--- config.mk ---
export PLATFORM = asap7
export DESIGN_NAME = change_dispenser_flat
export DESIGN_NICKNAME = d
export VERILOG_FILES = /design/src/rtl/vm_pkg.sv /design/src/rtl/change_dispenser_if.sv /design/src/rtl/change_dispenser_coin_pick.sv /design/src/rtl/change_dispenser.sv /design/src/flat_wrapper.sv
export SDC_FILE = /design/constraint.sdc
export NUM_CORES = 1
export LEC_CHECK = 0
export BUFFER_PORTS_ARGS = -buffer_cell BUFx2_ASAP7_75t_R
export CORE_UTILIZATION = 66
export CORNER = TC
export CTS_BUF_LIST = BUFx8_ASAP7_75t_R
export DETAILED_ROUTE_END_ITERATION = 16
export GPL_TIMING_DRIVEN = 0
export PLACE_DENSITY = 0.9
export SYNTH_ARGS = -nofsm -noshare
export SYNTH_HDL_FRONTEND = slang
export SYNTH_SLANG_ARGS = --single-unit
export TNS_END_PERCENT = 1
--- constraint.sdc ---
# times in ps, capacitances in fF
create_clock -name clk -period 1370 [get_ports clk]
set_input_delay 68.5 -clock clk [delete_from_list [all_inputs] [get_ports clk]]
set_output_delay 68.5 -clock clk [all_outputs]
set_load 2 [all_outputs]
--- src/rtl/vm_pkg.sv ---
// Shared vending-machine definitions: coin values, coin indices and the
// change dispenser FSM state encoding.
package vm_pkg;

    localparam int CENTS_DOLLAR  = 100;
    localparam int CENTS_QUARTER = 25;
    localparam int CENTS_DIME    = 10;
    localparam int CENTS_NICKEL  = 5;

    typedef enum logic [2:0] {DOLLAR, QUARTER, DIME, NICKEL, NONE} coin_t;

    typedef enum logic [2:0] {IDLE, SELECT, PULSE, GAP, FINISH} state_t;

    // Coin counters stick at 255 instead of wrapping.
    function automatic logic [7:0] satInc(input logic [7:0] v);
        return (v == 8'hFF) ? v : v + 8'd1;
    endfunction

endpackage

--- src/rtl/change_dispenser_if.sv ---
// Request, hopper, eject and status signals of the change dispenser.
// req_valid/req_ready: a request transfers on a clock edge where both are high; req_amount is held stable while req_valid is high.
interface change_dispenser_if #(parameter int AMOUNT_W = 10);
    import vm_pkg::*;

    logic                req_valid;
    logic [AMOUNT_W-1:0] req_amount;
    logic                req_ready;
    logic                empty_dollar, empty_quarter, empty_dime, empty_nickel;
    logic                eject_dollar, eject_quarter, eject_dime, eject_nickel;
    logic                busy;
    logic                done;
    logic                rem_err;
    logic                short_err;
    logic [AMOUNT_W-1:0] short_amount;
    logic [7:0]          cnt_dollar, cnt_quarter, cnt_dime, cnt_nickel;
    state_t              dbgState;

    modport master (
        output req_valid, req_amount,
        output empty_dollar, empty_quarter, empty_dime, empty_nickel,
        input  req_ready, busy, done, rem_err, short_err, short_amount,
        input  eject_dollar, eject_quarter, eject_dime, eject_nickel,
        input  cnt_dollar, cnt_quarter, cnt_dime, cnt_nickel, dbgState
    );

    modport slave (
        input  req_valid, req_amount,
        input  empty_dollar, empty_quarter, empty_dime, empty_nickel,
        output req_ready, busy, done, rem_err, short_err, short_amount,
        output eject_dollar, eject_quarter, eject_dime, eject_nickel,
        output cnt_dollar, cnt_quarter, cnt_dime, cnt_nickel, dbgState
    );

endinterface

--- src/rtl/change_dispenser_coin_pick.sv ---
// Greedy coin choice: the largest non-empty denomination not exceeding
// the remaining amount, or NONE when nothing fits.
module coin_pick
    import vm_pkg::*;
#(
    parameter int AMOUNT_W = 10
) (
    input  logic [AMOUNT_W-1:0] remaining,
    input  logic                emptyDollar,
    input  logic                emptyQuarter,
    input  logic                emptyDime,
    input  logic                emptyNickel,
    output coin_t               coin,
    output logic [AMOUNT_W-1:0] value
);

    always_comb begin
        coin  = NONE;
        value = '0;
        if (!emptyDollar && remaining >= AMOUNT_W'(CENTS_DOLLAR)) begin
            coin  = DOLLAR;
            value = AMOUNT_W'(CENTS_DOLLAR);
        end else if (!emptyQuarter && remaining >= AMOUNT_W'(CENTS_QUARTER)) begin
            coin  = QUARTER;
            value = AMOUNT_W'(CENTS_QUARTER);
        end else if (!emptyDime && remaining >= AMOUNT_W'(CENTS_DIME)) begin
            coin  = DIME;
            value = AMOUNT_W'(CENTS_DIME);
        end else if (!emptyNickel && remaining >= AMOUNT_W'(CENTS_NICKEL)) begin
            coin  = NICKEL;
            value = AMOUNT_W'(CENTS_NICKEL);
        end
    end

endmodule

--- src/rtl/change_dispenser.sv ---
// Change dispenser: pays a requested amount as a sequence of timed coin
// eject pulses, largest coin first, skipping empty hoppers.
module change_dispenser
    import vm_pkg::*;
#(
    parameter int AMOUNT_W     = 10,
    parameter int PULSE_CYCLES = 4,
    parameter int GAP_CYCLES   = 4
) (
    input logic               clk,
    input logic               rst_n,
    change_dispenser_if.slave bus
);

    state_t              stateQ, stateD;
    logic [AMOUNT_W-1:0] remaining;
    logic [AMOUNT_W-1:0] residue;
    coin_t               selCoin;
    logic [15:0]         timer;
    logic [7:0]          cntDollar, cntQuarter, cntDime, cntNickel;
    logic                remErr, shortErr;
    logic [AMOUNT_W-1:0] shortAmount;
    coin_t               pickCoin;
    logic [AMOUNT_W-1:0] pickValue;

    assign residue = bus.req_amount % AMOUNT_W'(5);

    coin_pick #(.AMOUNT_W(AMOUNT_W)) uPick (
        .remaining    (remaining),
        .emptyDollar  (bus.empty_dollar),
        .emptyQuarter (bus.empty_quarter),
        .emptyDime    (bus.empty_dime),
        .emptyNickel  (bus.empty_nickel),
        .coin         (pickCoin),
        .value        (pickValue)
    );

    always_comb begin
        stateD = stateQ;
        unique case (stateQ)
            IDLE:    if (bus.req_valid) stateD = SELECT;
            SELECT:  stateD = (remaining == '0 || pickCoin == NONE) ? FINISH : PULSE;
            PULSE:   if (timer == 16'(PULSE_CYCLES - 1)) stateD = GAP;
            GAP:     if (timer == 16'(GAP_CYCLES - 1)) stateD = SELECT;
            FINISH:  stateD = IDLE;
            default: stateD = IDLE;
        endcase
    end

    always_ff @(posedge clk or negedge rst_n) begin
        if (!rst_n) begin
            stateQ      <= IDLE;
            remaining   <= '0;
            selCoin     <= NONE;
            timer       <= '0;
            cntDollar   <= '0;
            cntQuarter  <= '0;
            cntDime     <= '0;
            cntNickel   <= '0;
            remErr      <= 1'b0;
            shortErr    <= 1'b0;
            shortAmount <= '0;
        end else begin
            stateQ <= stateD;
            // The timer restarts on every state change so PULSE and GAP each count from zero.
            timer  <= (stateD != stateQ) ? '0 : timer + 16'd1;
            if (stateQ == IDLE && bus.req_valid) begin
                remaining   <= bus.req_amount - residue;
                remErr      <= (residue != '0);
                shortErr    <= 1'b0;
                shortAmount <= '0;
                cntDollar   <= '0;
                cntQuarter  <= '0;
                cntDime     <= '0;
                cntNickel   <= '0;
            end else if (stateQ == SELECT && remaining != '0) begin
                if (pickCoin == NONE) begin
                    shortErr    <= 1'b1;
                    shortAmount <= remaining;
                end else begin
                    remaining <= remaining - pickValue;
                    selCoin   <= pickCoin;
                    unique case (pickCoin)
                        DOLLAR:  cntDollar  <= satInc(cntDollar);
                        QUARTER: cntQuarter <= satInc(cntQuarter);
                        DIME:    cntDime    <= satInc(cntDime);
                        default: cntNickel  <= satInc(cntNickel);
                    endcase
                end
            end
        end
    end

    // Ejects decode straight from state so an asynchronous reset drops them at once.
    assign bus.eject_dollar  = (stateQ == PULSE) && (selCoin == DOLLAR);
    assign bus.eject_quarter = (stateQ == PULSE) && (selCoin == QUARTER);
    assign bus.eject_dime    = (stateQ == PULSE) && (selCoin == DIME);
    assign bus.eject_nickel  = (stateQ == PULSE) && (selCoin == NICKEL);

    assign bus.req_ready    = (stateQ == IDLE);
    assign bus.busy         = (stateQ != IDLE);
    assign bus.done         = (stateQ == FINISH);
    assign bus.rem_err      = remErr;
    assign bus.short_err    = shortErr;
    assign bus.short_amount = shortAmount;
    assign bus.cnt_dollar   = cntDollar;
    assign bus.cnt_quarter  = cntQuarter;
    assign bus.cnt_dime     = cntDime;
    assign bus.cnt_nickel   = cntNickel;
    assign bus.dbgState     = stateQ;

endmodule

--- src/flat_wrapper.sv ---
// flat-port wrapper written by rule: the top's interface ports become plain ports
module change_dispenser_flat import vm_pkg::*;
#(
    parameter int AMOUNT_W     = 10,
    parameter int PULSE_CYCLES = 4,
    parameter int GAP_CYCLES   = 4
)
  (clk, rst_n, bus_req_valid, bus_req_amount, bus_empty_dollar, bus_empty_quarter, bus_empty_dime, bus_empty_nickel, bus_req_ready, bus_busy, bus_done, bus_rem_err, bus_short_err, bus_short_amount, bus_eject_dollar, bus_eject_quarter, bus_eject_dime, bus_eject_nickel, bus_cnt_dollar, bus_cnt_quarter, bus_cnt_dime, bus_cnt_nickel, bus_dbgState);
  change_dispenser_if #(.AMOUNT_W(AMOUNT_W)) bus_i ();
  input logic clk;
  input logic rst_n;
  input wire logic [$bits(bus_i.req_valid)-1:0] bus_req_valid;
  input wire logic [$bits(bus_i.req_amount)-1:0] bus_req_amount;
  input wire logic [$bits(bus_i.empty_dollar)-1:0] bus_empty_dollar;
  input wire logic [$bits(bus_i.empty_quarter)-1:0] bus_empty_quarter;
  input wire logic [$bits(bus_i.empty_dime)-1:0] bus_empty_dime;
  input wire logic [$bits(bus_i.empty_nickel)-1:0] bus_empty_nickel;
  output wire logic [$bits(bus_i.req_ready)-1:0] bus_req_ready;
  output wire logic [$bits(bus_i.busy)-1:0] bus_busy;
  output wire logic [$bits(bus_i.done)-1:0] bus_done;
  output wire logic [$bits(bus_i.rem_err)-1:0] bus_rem_err;
  output wire logic [$bits(bus_i.short_err)-1:0] bus_short_err;
  output wire logic [$bits(bus_i.short_amount)-1:0] bus_short_amount;
  output wire logic [$bits(bus_i.eject_dollar)-1:0] bus_eject_dollar;
  output wire logic [$bits(bus_i.eject_quarter)-1:0] bus_eject_quarter;
  output wire logic [$bits(bus_i.eject_dime)-1:0] bus_eject_dime;
  output wire logic [$bits(bus_i.eject_nickel)-1:0] bus_eject_nickel;
  output wire logic [$bits(bus_i.cnt_dollar)-1:0] bus_cnt_dollar;
  output wire logic [$bits(bus_i.cnt_quarter)-1:0] bus_cnt_quarter;
  output wire logic [$bits(bus_i.cnt_dime)-1:0] bus_cnt_dime;
  output wire logic [$bits(bus_i.cnt_nickel)-1:0] bus_cnt_nickel;
  output wire logic [$bits(bus_i.dbgState)-1:0] bus_dbgState;
  assign bus_i.req_valid = bus_req_valid;
  assign bus_i.req_amount = bus_req_amount;
  assign bus_i.empty_dollar = bus_empty_dollar;
  assign bus_i.empty_quarter = bus_empty_quarter;
  assign bus_i.empty_dime = bus_empty_dime;
  assign bus_i.empty_nickel = bus_empty_nickel;
  assign bus_req_ready = bus_i.req_ready;
  assign bus_busy = bus_i.busy;
  assign bus_done = bus_i.done;
  assign bus_rem_err = bus_i.rem_err;
  assign bus_short_err = bus_i.short_err;
  assign bus_short_amount = bus_i.short_amount;
  assign bus_eject_dollar = bus_i.eject_dollar;
  assign bus_eject_quarter = bus_i.eject_quarter;
  assign bus_eject_dime = bus_i.eject_dime;
  assign bus_eject_nickel = bus_i.eject_nickel;
  assign bus_cnt_dollar = bus_i.cnt_dollar;
  assign bus_cnt_quarter = bus_i.cnt_quarter;
  assign bus_cnt_dime = bus_i.cnt_dime;
  assign bus_cnt_nickel = bus_i.cnt_nickel;
  assign bus_dbgState = bus_i.dbgState;
  change_dispenser #(.AMOUNT_W(AMOUNT_W), .PULSE_CYCLES(PULSE_CYCLES), .GAP_CYCLES(GAP_CYCLES)) u_core (.clk(clk), .rst_n(rst_n), .bus(bus_i));
endmodule
# Word-level counts from Yosys, hierarchy flattened
# Cells that the tools add are included.
[word_totals]
register_bits = 76
latch_bits = 0
ram_bits = 0
mem_bits_ro = 0
in_bits = 17
wordCells = 125
n_memories = 0
[op_classes]
addsub = 7
n_mul = 0
div = 1
magnitude_cmp = 4
eq_ne = 22
n_shift = 0
muxes = 43
bitwise_logic = 2
reduce_logical = 35
[ops]
columns = ["op", "n"]
rows = [
  ["8-bit 2-to-1 mux", 20],
  ["10-bit 2-to-1 mux", 6],
  ["8-bit by 1-bit adder with 8-bit output, second input constant", 4],
  ["8-bit == test, second input constant", 4],
  ["3-bit 2-to-1 mux", 9],
  ["10-bit nonzero test", 2],
  ["16-bit by 1-bit adder with 16-bit output, second input constant", 1],
  ["16-bit by 2-bit == test with 1-bit output, second input constant", 1],
  ["16-bit 2-to-1 mux", 1],
  ["4-bit AND reduction", 4],
  ["3-bit by 2-bit == test with 1-bit output, second input constant", 5],
  ["2-bit by 1-bit inequality test with 1-bit output, second input constant", 6],
  ["3-bit one-hot mux with 4 select lines", 1],
  ["10-bit by 3-bit greater-or-equal comparator with 1-bit output, second input constant", 1],
  ["10-bit by 4-bit greater-or-equal comparator with 1-bit output, second input constant", 1],
  ["10-bit by 5-bit greater-or-equal comparator with 1-bit output, second input constant", 1],
  ["10-bit by 7-bit greater-or-equal comparator with 1-bit output, second input constant", 1],
  ["1-bit logical AND", 10],
  ["10-bit zero test", 1],
  ["10-bit by 3-bit remainder unit with 10-bit output, second input constant", 1],
  ["2-bit nonzero test", 5],
  ["10-bit subtractor", 1],
  ["10-bit by 7-bit subtractor with 10-bit output", 1],
  ["3-bit by 1-bit == test with 1-bit output, second input constant", 3],
  ["14 further kinds", 24],
]

# Logic depth before layout (Yosys ltp)
# Gate-level depths: netlist of the first run.
[depth]
ltp_word = 12
depth_mapped = 20

# Hierarchy
# Synthesis of the first run repeated with hierarchy kept, for this count alone.
[hier_totals]
cells_unflattened = 607
hier_area_um2 = 78.455
[by_module_without_submodules]
columns = ["module", "instances", "cells_per_inst", "area_each_um2"]
rows = [
  ["change_dispenser", 1, 573, 75.291],
  ["coin_pick", 1, 34, 3.164],
]

# Worst setup path after synthesis of the first run
# No wires, ideal clock.
[synth_timing]
kind = "input to register"
start = "input bus_req_amount[4]"
end = "register u_core.remaining[8]"
setup_ps = 19.1
arrival_ps = 592.1
required_ps = 1350.9
slack_ps = 758.9
path_stages = 19
n_path_buf = 2
path_cell_list = "BUFx3 NOR2x2 AO32x1 AOI211x1 AO31x2 BUFx3 OR3x1 AND5x1 OAI21x1 OA21x2 OR4x1 OA21x2 FAx1 INVx1 OR3x1 OR3x1 OR3x1 AOI21x1 AO21x1"
[synth_between]
elab_chain_len = 3
[synth_lines]
columns = ["item", "line_no", "source"]
rows = [
  ["from (decl)", "flat_wrapper.sv:13", "input wire logic [$bits(bus_i.req_amount)-1:0] bus_req_amount;"],
  ["10-bit by 3-bit remainder unit with 10-bit output", "change_dispenser.sv:26", "assign residue = bus.req_amount % AMOUNT_W'(5);"],
  ["10-bit subtractor (*)", "change_dispenser.sv:68", "remaining <= bus.req_amount - residue;"],
  ["10-bit 2-to-1 mux (*)", "change_dispenser.sv:67", "if (stateQ == IDLE && bus.req_valid) begin"],
  ["to (signal assigned)", "change_dispenser.sv:68", ""],
  ["to (signal assigned)", "change_dispenser.sv:81", "remaining <= remaining - pickValue;"],
  ["to (decl)", "change_dispenser.sv:16", "logic [AMOUNT_W-1:0] remaining;"],
]
# Mark *: on every way between the ends. The rest lies on a longest branch, timed or not.
# A chain may end at the register's enable or synchronous reset.

# Final worst setup path of the first run
# Ends and elaborated chain as after synthesis.

==> results.toml, run 1 <==
[drt]
wl_um = 1650
detail_route.first_pass.iterations = 4
avgRoutedWirePerCell_um = 1.92
via_density = 7.41
postRouteAntennaNets = 0
via_count = 6368
initialDrtViolationCount = 142
drc = 0

[global_routing]
grt_max_degree = 28
globalRoute.totalOverflow = 0
grt_usage_pct = 11.5
grt_most_used_layer = "M2"
globalRoutem2Util_pct = 25.4
grt_use_m4_pct = 2.96
groute.layer.m3.usage_pct = 24.6
vias_in_the_first_global_route = 5953
grt_pass1_wl_um = 2710

[pwr]
sequentialPowerShare_pct = 30.5
worst_ir_drop_vdd_mv = 2.23
design_power_total_uw = 293
power.share.switching_pct = 41.6
combinationalPowerShare_pct = 51.9
p_switching_uw = 122
internal-power_uw = 171
power_leakage_uw = 0.0716
share_clk_of_total_power_pct = 17.6
power-per-cell-area_nw_per_um2 = 3070

[placed_design]
placement.io_buffers = 69
dpl.hpwl_um = 1280
routabilityCongestion = 0.555

[layout]
nNetsFinal = 793
area_growth_syn_to_layout_pct = 16.5
multiInputGateArea_um2 = 47.4
drive_above_1_share_pct = 33.8
antenna_cells = 0
final-seq-area_um2 = 28.8
fillerInstances = 620

[sta]
unrepaired_setup_endpoints_after_global_routing = "no"
final.setup.tns_ps = 0
transition_at_the_pin_with_the_smallest_max_transition_slack_ps = 127
max_clock_freq_mhz = 1620
maxSlewHeadroom_pct = 60.4
finalHoldViolations = 0
final_max_slew_viol_count = 0
timing.clock.skew_ps = 3.92
timing.final.crit_period_ps = 615
timing.final.setup_violations = 0
finalCritPeriodShare_pct = 44.9

[critical_path]
timing.reg2reg.setup_slack_ps = 894
critical_path.endpoint_type = "flip-flop"
critPathMostFrequentCell = "OR3x1_ASAP7_75t_R"
timing.critical_path.slowest_stage_cell = "OR3x1_ASAP7_75t_R"
critical-path-top-delay-family = "simple AND/OR/NAND/NOR gates"
timing.critical_path.cells = "BUFx2, BUFx3, NOR2x2, AO32x1, AOI211x1, AO31x2, BUFx3, OR3x1, AND5x1, OAI21x1, OA21x2, OR4x1, OA21x2, FAx1, INVx1, OR3x1, OR3x1, OR3x1, AOI21x1, AO21x1"
reg2reg_from = "u_core.remaining[8]$_DFFE_PN0P_"
rr_endpoint = "u_core.remaining[4]$_DFFE_PN0P_"
worst-path-buf-inv = 4
critPathArrivalTime_ps = 650
worst-endpoint-required_ps = 1405
critical_path_depth = 20
critical_path.max_fanout = 10
max_stage_delay_ps = 46
reg2reg_depth = 11
timing_worst_setup_path_type = "in2reg"
worstSetupStartpointType = "primary input"

[cts]
tritoncts_clock_tree = "built"
ctsLongestPathBuffers = 2
cts_setup_buffers = 0
cts_htree_levels = 3
cts_root_buf = "BUFx8_ASAP7_75t_R"
cts.hold.buffers_added = 0
cts_buffers = 9
clkSlewWorstSetupHoldPaths_ps = 16
clock_sinks = 76
clk_latency_ps = 54
cts-resized-gates = 0

[hold_path]
hold_path_class = "in2async"

[synthesis]
postSynthCellCount = 617
synth-warning-count = 1
post_synthesis_sequential_element_count = 76
synth_area_um2 = 81.9
ys_seq_area_share_pct = 35.2
postSynth.asyncResetShare_pct = 100
netlist-cell-type-count = 46
synth.avg_cell_area_um2 = 0.133
synth_ff_type = "DFFASRHQNx1_ASAP7_75t_R"

[die]
placement_rows = 40
die_area_um2 = 173
height_of_the_chip_um = 13.1
ios = 71
core_area_um2 = 120
die_width_um = 13.1
initial_standard_cell_utilization_of_the_core_pct = 68.5

[outcome]
run_status = "complete, no violations"

[run]
cap_violations = 0
-- synthesized netlist by cell type (all sizes together) (4+ instances only) --
cell type / n / area, um^2
AO21: 34 / 2.97
AND2: 42 / 3.79
OR2: 25 / 2.19
OR4: 6 / 0.612
AO22: 7 / 0.933
AO31: 4 / 0.933
BUF: 31 / 2.55
NOR2: 13 / 1.25
OA21: 25 / 2.55
AO32: 10 / 1.17
AOI21: 13 / 1.52
DFFASRHQN: 76 / 28.8
XOR2: 7 / 1.12
INV: 70 / 3.08
OR5: 7 / 0.816
OA211: 9 / 1.05
AND4: 8 / 0.816
NAND2: 40 / 3.50
NOR3: 4 / 0.642
NAND3: 4 / 0.642
XNOR2: 23 / 3.78
OAI21: 28 / 3.27
AND3: 56 / 4.91
AOI211: 4 / 0.700
AND5: 4 / 0.642
OR3: 47 / 4.13
-- layout make-up --
| cell class | instances | area share, % |
|---|---|---|
| repair buffers | 71 | 5.95 |
| tie cells | 76 | 3.49 |
| clock inverters | 6 | 0.489 |
| multi-input cells | 439 | 49.7 |
| clock buffers | 10 | 1.83 |
| flip-flops and latches | 76 | 30.2 |
| well taps | 80 | 2.45 |
| plain buffers | 31 | 2.68 |
| inverters | 70 | 3.23 |
-- logic make-up (layout without fill, tap and decap cells) --
group	count (synthesis)	after routing	synth area share, %
buffers and inverters	101	188	6.87
adders and majority gates	4	4	0.819
and+or+nand+nor	256	256	29.2
xor gates and xnor gates	30	30	5.98
other	1	76	0.0534
DFF	76	76	35.2
AOI/OAI and AO/OA	149	149	21.8
-- layout by cell type, fill, tap and decap left out, drive strengths merged, types with 8 or more instances in the layout --
cell       Yosys  layout
BUF           31     112
DFFASRHQN     76      76
TIEHI          1      76
INV           70      76
AND3          56      56
OR3           47      47
AND2          42      42
NAND2         40      40
AO21          34      34
OAI21         28      28
OA21          25      25
OR2           25      25
XNOR2         23      23
AOI21         13      13
NOR2          13      13
AO32          10      10
OA211          9       9
AND4           8       8
-- sequential cells by signal, summed over array words and instances, names as in the netlist, 8 cells and up --
| register | count |
|---|---|
| u_core.bus.cnt_dime | 8 |
| u_core.bus.cnt_dollar | 8 |
| u_core.bus.cnt_nickel | 8 |
| u_core.bus.cnt_quarter | 8 |
| u_core.bus.short_amount | 10 |
| u_core.remaining | 10 |
| u_core.timer | 16 |
-- worst max path at each step --
stage          slack, ps         startpoint                              end
3_5_place_dp         704  bus_req_amount[4]  u_core.remaining[7]$_DFFE_PN0P_
3_3_place_gp         713  bus_req_amount[4]  u_core.remaining[8]$_DFFE_PN0P_
6_report             755  bus_req_amount[4]  u_core.remaining[8]$_DFFE_PN0P_
4_1_cts              762  bus_req_amount[4]  u_core.remaining[8]$_DFFE_PN0P_
5_1_grt              745  bus_req_amount[4]  u_core.remaining[8]$_DFFE_PN0P_
2_1_floorplan        759  bus_req_amount[4]  u_core.remaining[8]$_DFFE_PN0P_
-- metrics by stage --
step | area, um^2 | hold slack, ps | util (%) | instances | setup slack, ps
after detailed placement | 93.2 | 58.8 | 77.9 | 843 | 704
after global placement | 92.5 | 58.7 | 77.4 | 841 | 713
after CTS | 95.4 | 33.6 | 79.8 | 859 | 762
final | 95.4 | 34.3 | 79.8 | 859 | 755
after global routing | 95.4 | 34.0 | 79.8 | 859 | 745
after floorplan | 85.1 | 41.8 | - | 692 | 759
-- per-layer routing --
metal	share of wire (%)	wire (um)
M5	2.6	43
M2	32	531
M3	53	878
M4	12	199
M7	0	0
M6	0	0
-- power groups by stage --
stage	registers [uW]	logic [uW]	clock network (uW)
final	89.6	152	51.5
after global routing	90.6	159	53.5
after CTS	89.3	152	51.8
after detailed placement	90.5	151	0
after global placement	89.8	148	0
after floorplan	87.7	123	0
No activity file was read; power rests on OpenSTA's default activity.
==> run 2: changes to the inputs <==
CORE_UTILIZATION = 61   (was 66)
PLACE_DENSITY = 0.84   (was 0.9)
clock period = 610 ps   (was 1370 ps; I/O delays follow)
==> results.toml, run 2 (synthesis results as in run 1) <==
[outcome]
run_status = "complete, no violations"

[pwr]
power.share.switching_pct = 41.4
combinationalPowerShare_pct = 52.9
worst_ir_drop_vdd_mv = 2.80
power_leakage_uw = 0.0711
share_clk_of_total_power_pct = 15.9
power-per-cell-area_nw_per_um2 = 6760
p_switching_uw = 266
internal-power_uw = 377
sequentialPowerShare_pct = 31.1

[drt]
detail_route.first_pass.iterations = 4
avgRoutedWirePerCell_um = 1.86
wl_m2_um = 549
routed_wire_length_on_m4_um = 163
postRouteAntennaNets = 0
drc = 0
initialDrtViolationCount = 97
via_count = 6266
wl_um = 1600
topRoutingLayerUsed = "M5"
via_density = 7.26
m3RoutedLength_um = 847

[cts]
clkSlewWorstSetupHoldPaths_ps = 15
clk_latency_ps = 54
cts_root_buf = "BUFx8_ASAP7_75t_R"
ctsLongestPathBuffers = 2
cts_buffers = 9
cts-resized-gates = 0
cts_htree_levels = 3
cts.hold.buffers_added = 1
cts_setup_buffers = 0
clock_sinks = 76
tritoncts_clock_tree = "built"

[die]
die_width_um = 13.6
placement_rows = 42
die_area_um2 = 185
ios = 71
core_area_um2 = 131
height_of_the_chip_um = 13.6
initial_standard_cell_utilization_of_the_core_pct = 62.5

[sta]
unrepaired_setup_endpoints_after_global_routing = "no"
timing.final.setup_violations = 0
finalCritPeriodShare_pct = 94.7
finalHoldViolations = 0
transition_at_the_pin_with_the_smallest_max_transition_slack_ps = 102
max_clock_freq_mhz = 1730
maxSlewHeadroom_pct = 68.0
final_max_slew_viol_count = 0
timing.clock.skew_ps = 4.14
final.setup.worst_slack_ps = 32.3
timing.final.crit_period_ps = 578

[layout]
number_of_flip_flops_under_the_largest_register_name = 16
layout_common_cells = "BUFx2_ASAP7_75t_R (93), DFFASRHQNx1_ASAP7_75t_R (76), TIEHIx1_ASAP7_75t_R (76), INVx1_ASAP7_75t_R (72), AND3x1_ASAP7_75t_R (55)"
antenna_cells = 0
top_register_by_number_of_flip_flops = "u_core.timer"
mostFrequentLayoutCell = "BUFx2_ASAP7_75t_R"
area_growth_syn_to_layout_pct = 16.3
nNetsFinal = 794
final_cell_count_no_fill = 863
drive_above_1_share_pct = 33.4

[global_routing]
grt_pass1_wl_um = 2630
vias_in_the_first_global_route = 5714
grt_usage_pct = 10.9
grt_max_degree = 31
globalRoute.totalOverflow = 0

[critical_path]
worst-endpoint-required_ps = 645
critical_path.endpoint_type = "flip-flop"
worstSetupStartpointType = "primary input"
critical-path-top-delay-family = "simple AND/OR/NAND/NOR gates"
timing_worst_setup_path_type = "in2reg"
timing.critical_path.cells = "BUFx2, BUFx3, NOR2x2, AO32x1, AOI211x1, AO31x2, BUFx3, OR3x1, AND5x1, OAI21x1, OA21x2, OR4x1, OA21x2, FAx1, INVx1, OR3x1, OR3x1, OR3x1, AOI21x1, AO21x1"
timing.critical_path.slowest_stage_cell = "OR3x1_ASAP7_75t_R"
reg2reg_from = "u_core.remaining[8]$_DFFE_PN0P_"
max_stage_delay_ps = 46
critical_path.max_fanout = 10
critPathArrivalTime_ps = 613
setup.worst_path.start = "bus_req_amount[4]"
worst-path-buf-inv = 4
critPathMostFrequentCell = "OR3x1_ASAP7_75t_R"

[placed_design]
dpl.hpwl_um = 1240
placement.io_buffers = 69
post-place-cells = 847
routabilityCongestion = 0.599
detailedPlace.worstSlack_ps = -20.9

[run]
cap_violations = 0

[hold_path]
hold_path_class = "in2async"
-- run 2: changes by cell type in the layout (fill, tap and decap cells not counted) --
| cell | before | now |
|---|---|---|
| INVx1_ASAP7_75t_R | 69 | 72 |
| INVx3_ASAP7_75t_R | 3 | 0 |
| INVx2_ASAP7_75t_R | 2 | 4 |
| BUFx2_ASAP7_75t_R | 92 | 93 |
| BUFx8_ASAP7_75t_R | 10 | 9 |
| INVx4_ASAP7_75t_R | 1 | 0 |
| INVx5_ASAP7_75t_R | 1 | 0 |
-- run 2: power groups by stage --
stage	logic [uW]	registers, uW	clock network (uW)
finish	341	200	103
global route	357	203	108
CTS	341	200	104
detailed placement	339	203	0
global placement	333	201	0
floorplan	277	197	0
-- run 2: worst paths after layout --
| check | end | slack (ps) | cells past startpoint |
|---|---|---|---|
| worst max-delay path | u_core.remaining[8]$_DFFE_PN0P_ | 32 | 20 |
| worst min-delay path | u_core.timer[9]$_DFF_PN0_ | 4 | 2 |
| worst max register to register | u_core.remaining[4]$_DFFE_PN0P_ | 136 | 11 |
| worst min register to register | u_core.selCoin[2]$_DFFE_PN1P_ | 59 | 1 |
| max in group asynchronous | u_core.bus.cnt_quarter[7]$_DFFE_PN0P_ | 501 | 4 |
| min in group clk | u_core.remaining[9]$_DFFE_PN0P_ | 7 | 2 |
-- run 2: per-layer routing --
| layer | vias to the layer above | global-route usage [%] |
|---|---|---|
| M1 | 2366 | - |
| M2 | 3447 | 24.2 |
| M3 | 413 | 23.3 |
| M4 | 40 | 2.61 |
| M5 | 0 | 2.73 |
| M6 | 0 | 0 |
| M7 | - | 0 |
-- run 2: area by class of cell --
cell class              instances  area [um^2]
tie cells                      76         3.32
clock inverters                 6        0.306
flip-flops and latches         76         28.8
repair buffers                 72         5.74
plain buffers                  31         2.55
multi-input cells             439         47.4
well taps                      84         2.45
fillers                       697         35.8
inverters                      70         3.08
clock buffers                   9         1.57
-- run 2: worst reg2reg max path, delay by kind of cell, from the launching register on --
kind	cells	stage delay, ps
AO/OA/AOI/OAI	2	56
XOR/XNOR	2	46
adder cells (fa/ha/maj)	3	107
flip-flops	1	84
AND/OR/NAND/NOR	4	162
-- run 2: through the flow --
step | hold slack (ps) | TNS (ps) | util [%] | power, uW | instance area, um^2
2_1_floorplan | 3.83 | 0 | - | 474 | 85.1
3_3_place_gp | 58.5 | -31.5 | 70.7 | 535 | 92.6
3_5_place_dp | 48.9 | -52.5 | 71.2 | 541 | 93.3
4_1_cts | 5.58 | 0 | 72.7 | 644 | 95.2
5_1_grt | 5.89 | 0 | 72.7 | 668 | 95.2
6_report | 4.32 | 0 | 72.7 | 644 | 95.2
==> run 3: changes to the inputs <==
CORE_UTILIZATION = 30   (was 61)
PLACE_DENSITY = not set   (was 0.84)
==> results.toml, run 3 (synthesis results as in run 1) <==
[critical_path]
critical_path.endpoint_type = "flip-flop"
setup.worst_path.start = "bus_req_amount[4]"
timing_worst_setup_path_type = "in2reg"
critical-path-top-delay-family = "simple AND/OR/NAND/NOR gates"
critPathArrivalTime_ps = 611
timing.critical_path.cells = "BUFx2, BUFx3, NOR2x2, AO32x1, AOI211x1, AO31x2, BUFx3, OR3x1, AND5x1, OAI21x1, OA21x2, OR4x1, OA21x2, FAx1, INVx1, OR3x1, OR3x1, OR3x1, AOI21x1, AO21x1"
max_stage_delay_ps = 45
timing.critical_path.slowest_stage_cell = "OR3x1_ASAP7_75t_R"
worst-path-buf-inv = 4
critPathMostFrequentCell = "OR3x1_ASAP7_75t_R"
reg2reg_from = "u_core.remaining[8]$_DFFE_PN0P_"
worstSetupStartpointType = "primary input"
worst-endpoint-required_ps = 646
critical_path.max_fanout = 10

[drt]
wl_m2_um = 719
drc = 0
m3RoutedLength_um = 851
routed_wire_length_on_m4_um = 121
postRouteAntennaNets = 0
avgRoutedWirePerCell_um = 1.93
wl_um = 1740
via_count = 6168
detail_route.first_pass.iterations = 4
initialDrtViolationCount = 140
via_density = 6.85

[die]
die_width_um = 18.5
die_area_um2 = 343
height_of_the_chip_um = 18.5
ios = 71
initial_standard_cell_utilization_of_the_core_pct = 30.7
placement_rows = 60
core_area_um2 = 267

[placed_design]
dpl.hpwl_um = 1320
placement.io_buffers = 69
routabilityCongestion = 0.529
placedInstanceArea_um2 = 94.1

[sta]
finalHoldViolations = 0
unrepaired_setup_endpoints_after_global_routing = "no"
max_clock_freq_mhz = 1740
final_max_slew_viol_count = 0
timing.final.crit_period_ps = 575
transition_at_the_pin_with_the_smallest_max_transition_slack_ps = 121
timing.final.setup_violations = 0
maxSlewHeadroom_pct = 62.3
timing.clock.skew_ps = 3.33
finalCritPeriodShare_pct = 94.3
final.setup.tns_ps = 0

[pwr]
worst_ir_drop_vdd_mv = 3.49
power-per-cell-area_nw_per_um2 = 6870
power_leakage_uw = 0.0717
design_power_total_uw = 664

[layout]
layout_common_cells = "BUFx2_ASAP7_75t_R (93), DFFASRHQNx1_ASAP7_75t_R (76), TIEHIx1_ASAP7_75t_R (76), INVx1_ASAP7_75t_R (69), AND3x1_ASAP7_75t_R (55)"
area_growth_syn_to_layout_pct = 18.0
stdcell_area_um2 = 96.6
mostFrequentLayoutCell = "BUFx2_ASAP7_75t_R"
top_register_by_number_of_flip_flops = "u_core.timer"
drive_above_1_share_pct = 33.8
antenna_cells = 0
nNetsFinal = 794
number_of_flip_flops_under_the_largest_register_name = 16

[cts]
cts.hold.buffers_added = 1
clock_sinks = 76
cts_setup_buffers = 0
cts_buffers = 9
clk_latency_ps = 55
cts_htree_levels = 3
cts-resized-gates = 0
clkSlewWorstSetupHoldPaths_ps = 16
ctsLongestPathBuffers = 2
tritoncts_clock_tree = "built"
cts_root_buf = "BUFx8_ASAP7_75t_R"

[outcome]
run_status = "complete, no violations"

[global_routing]
grt_pass1_wl_um = 2760
vias_in_the_first_global_route = 5610
globalRoute.totalOverflow = 0
grt_usage_pct = 6.13
grt_max_degree = 44

[hold_path]
hold_path_class = "in2reg"
worst_hold_startpoint = "bus_req_amount[9]"

[run]
cap_violations = 0
-- run 3: changes by cell type in the layout (fill, tap and decap cells not counted) --
cell	delta
INVx1_ASAP7_75t_R	-3
BUFx8_ASAP7_75t_R	+3
BUFx3_ASAP7_75t_R	+1
BUFx16f_ASAP7_75t_R	-2
BUFx24_ASAP7_75t_R	+1
INVx3_ASAP7_75t_R	+2
INVx2_ASAP7_75t_R	-1
-- run 3: cell type report --
class,instances,area (um^2)
Sequential cell,76,28.8
Multi-Input combinational cell,439,47.4
Buffer,31,2.55
Tie cell,76,3.32
Clock inverter,4,0.262
Fill cell,1340,170
Timing Repair Buffer,72,5.63
Tap cell,120,3.50
Clock buffer,12,2.10
Inverter,70,3.08
-- run 3: layer usage --
metal	part of all wire, %	up-vias	GRT usage (%)
M7	0	-	0
M6	0	0	0
M5	2.5	0	1.58
M4	7.0	55	1.48
M3	49	282	12.3
M2	41	3466	14.6
M1	-	2365	-
-- run 3: worst paths after layout --
check,end,slack (ps),cells past startpoint
setup / recovery,u_core.remaining[8]$_DFFE_PN0P_,35,20
hold / removal,u_core.remaining[9]$_DFFE_PN0P_,5,2
setup reg to reg,u_core.remaining[4]$_DFFE_PN0P_,136,11
hold reg to reg,u_core.selCoin[2]$_DFFE_PN1P_,59,1
max in group asynchronous,u_core.selCoin[2]$_DFFE_PN1P_,494,4
min in group asynchronous,u_core.timer[9]$_DFF_PN0_,15,3
-- run 3: report_power, final --
| group | internal [uW] | switching (uW) | total, uW |
|---|---|---|---|
| logic | 165 | 175 | 340 |
| registers | 160 | 40.1 | 200 |
| clock network | 68.5 | 54.9 | 123 |
| total | 393 | 270 | 664 |
-- run 3: worst register-to-register path, delay by kind of cell (launching register included) --
kind	cells	stage delay [ps]
flip-flops	1	84
adder cells (fa/ha/maj)	3	107
AO/OA/AOI/OAI	2	58
XOR/XNOR	2	46
AND/OR/NAND/NOR	4	163
-- run 3: through the flow --
stage	util, %	setup slack, ps	std cells	hold WS (ps)
final	36.2	34.9	900	5.45
after detailed placement	35.3	-21.8	882	46.7
after floorplan	-	36.9	692	3.83
after global placement	35.1	-19.9	881	59.1
after global routing	36.2	12.1	900	3.98
after CTS	36.2	38.1	899	2.43
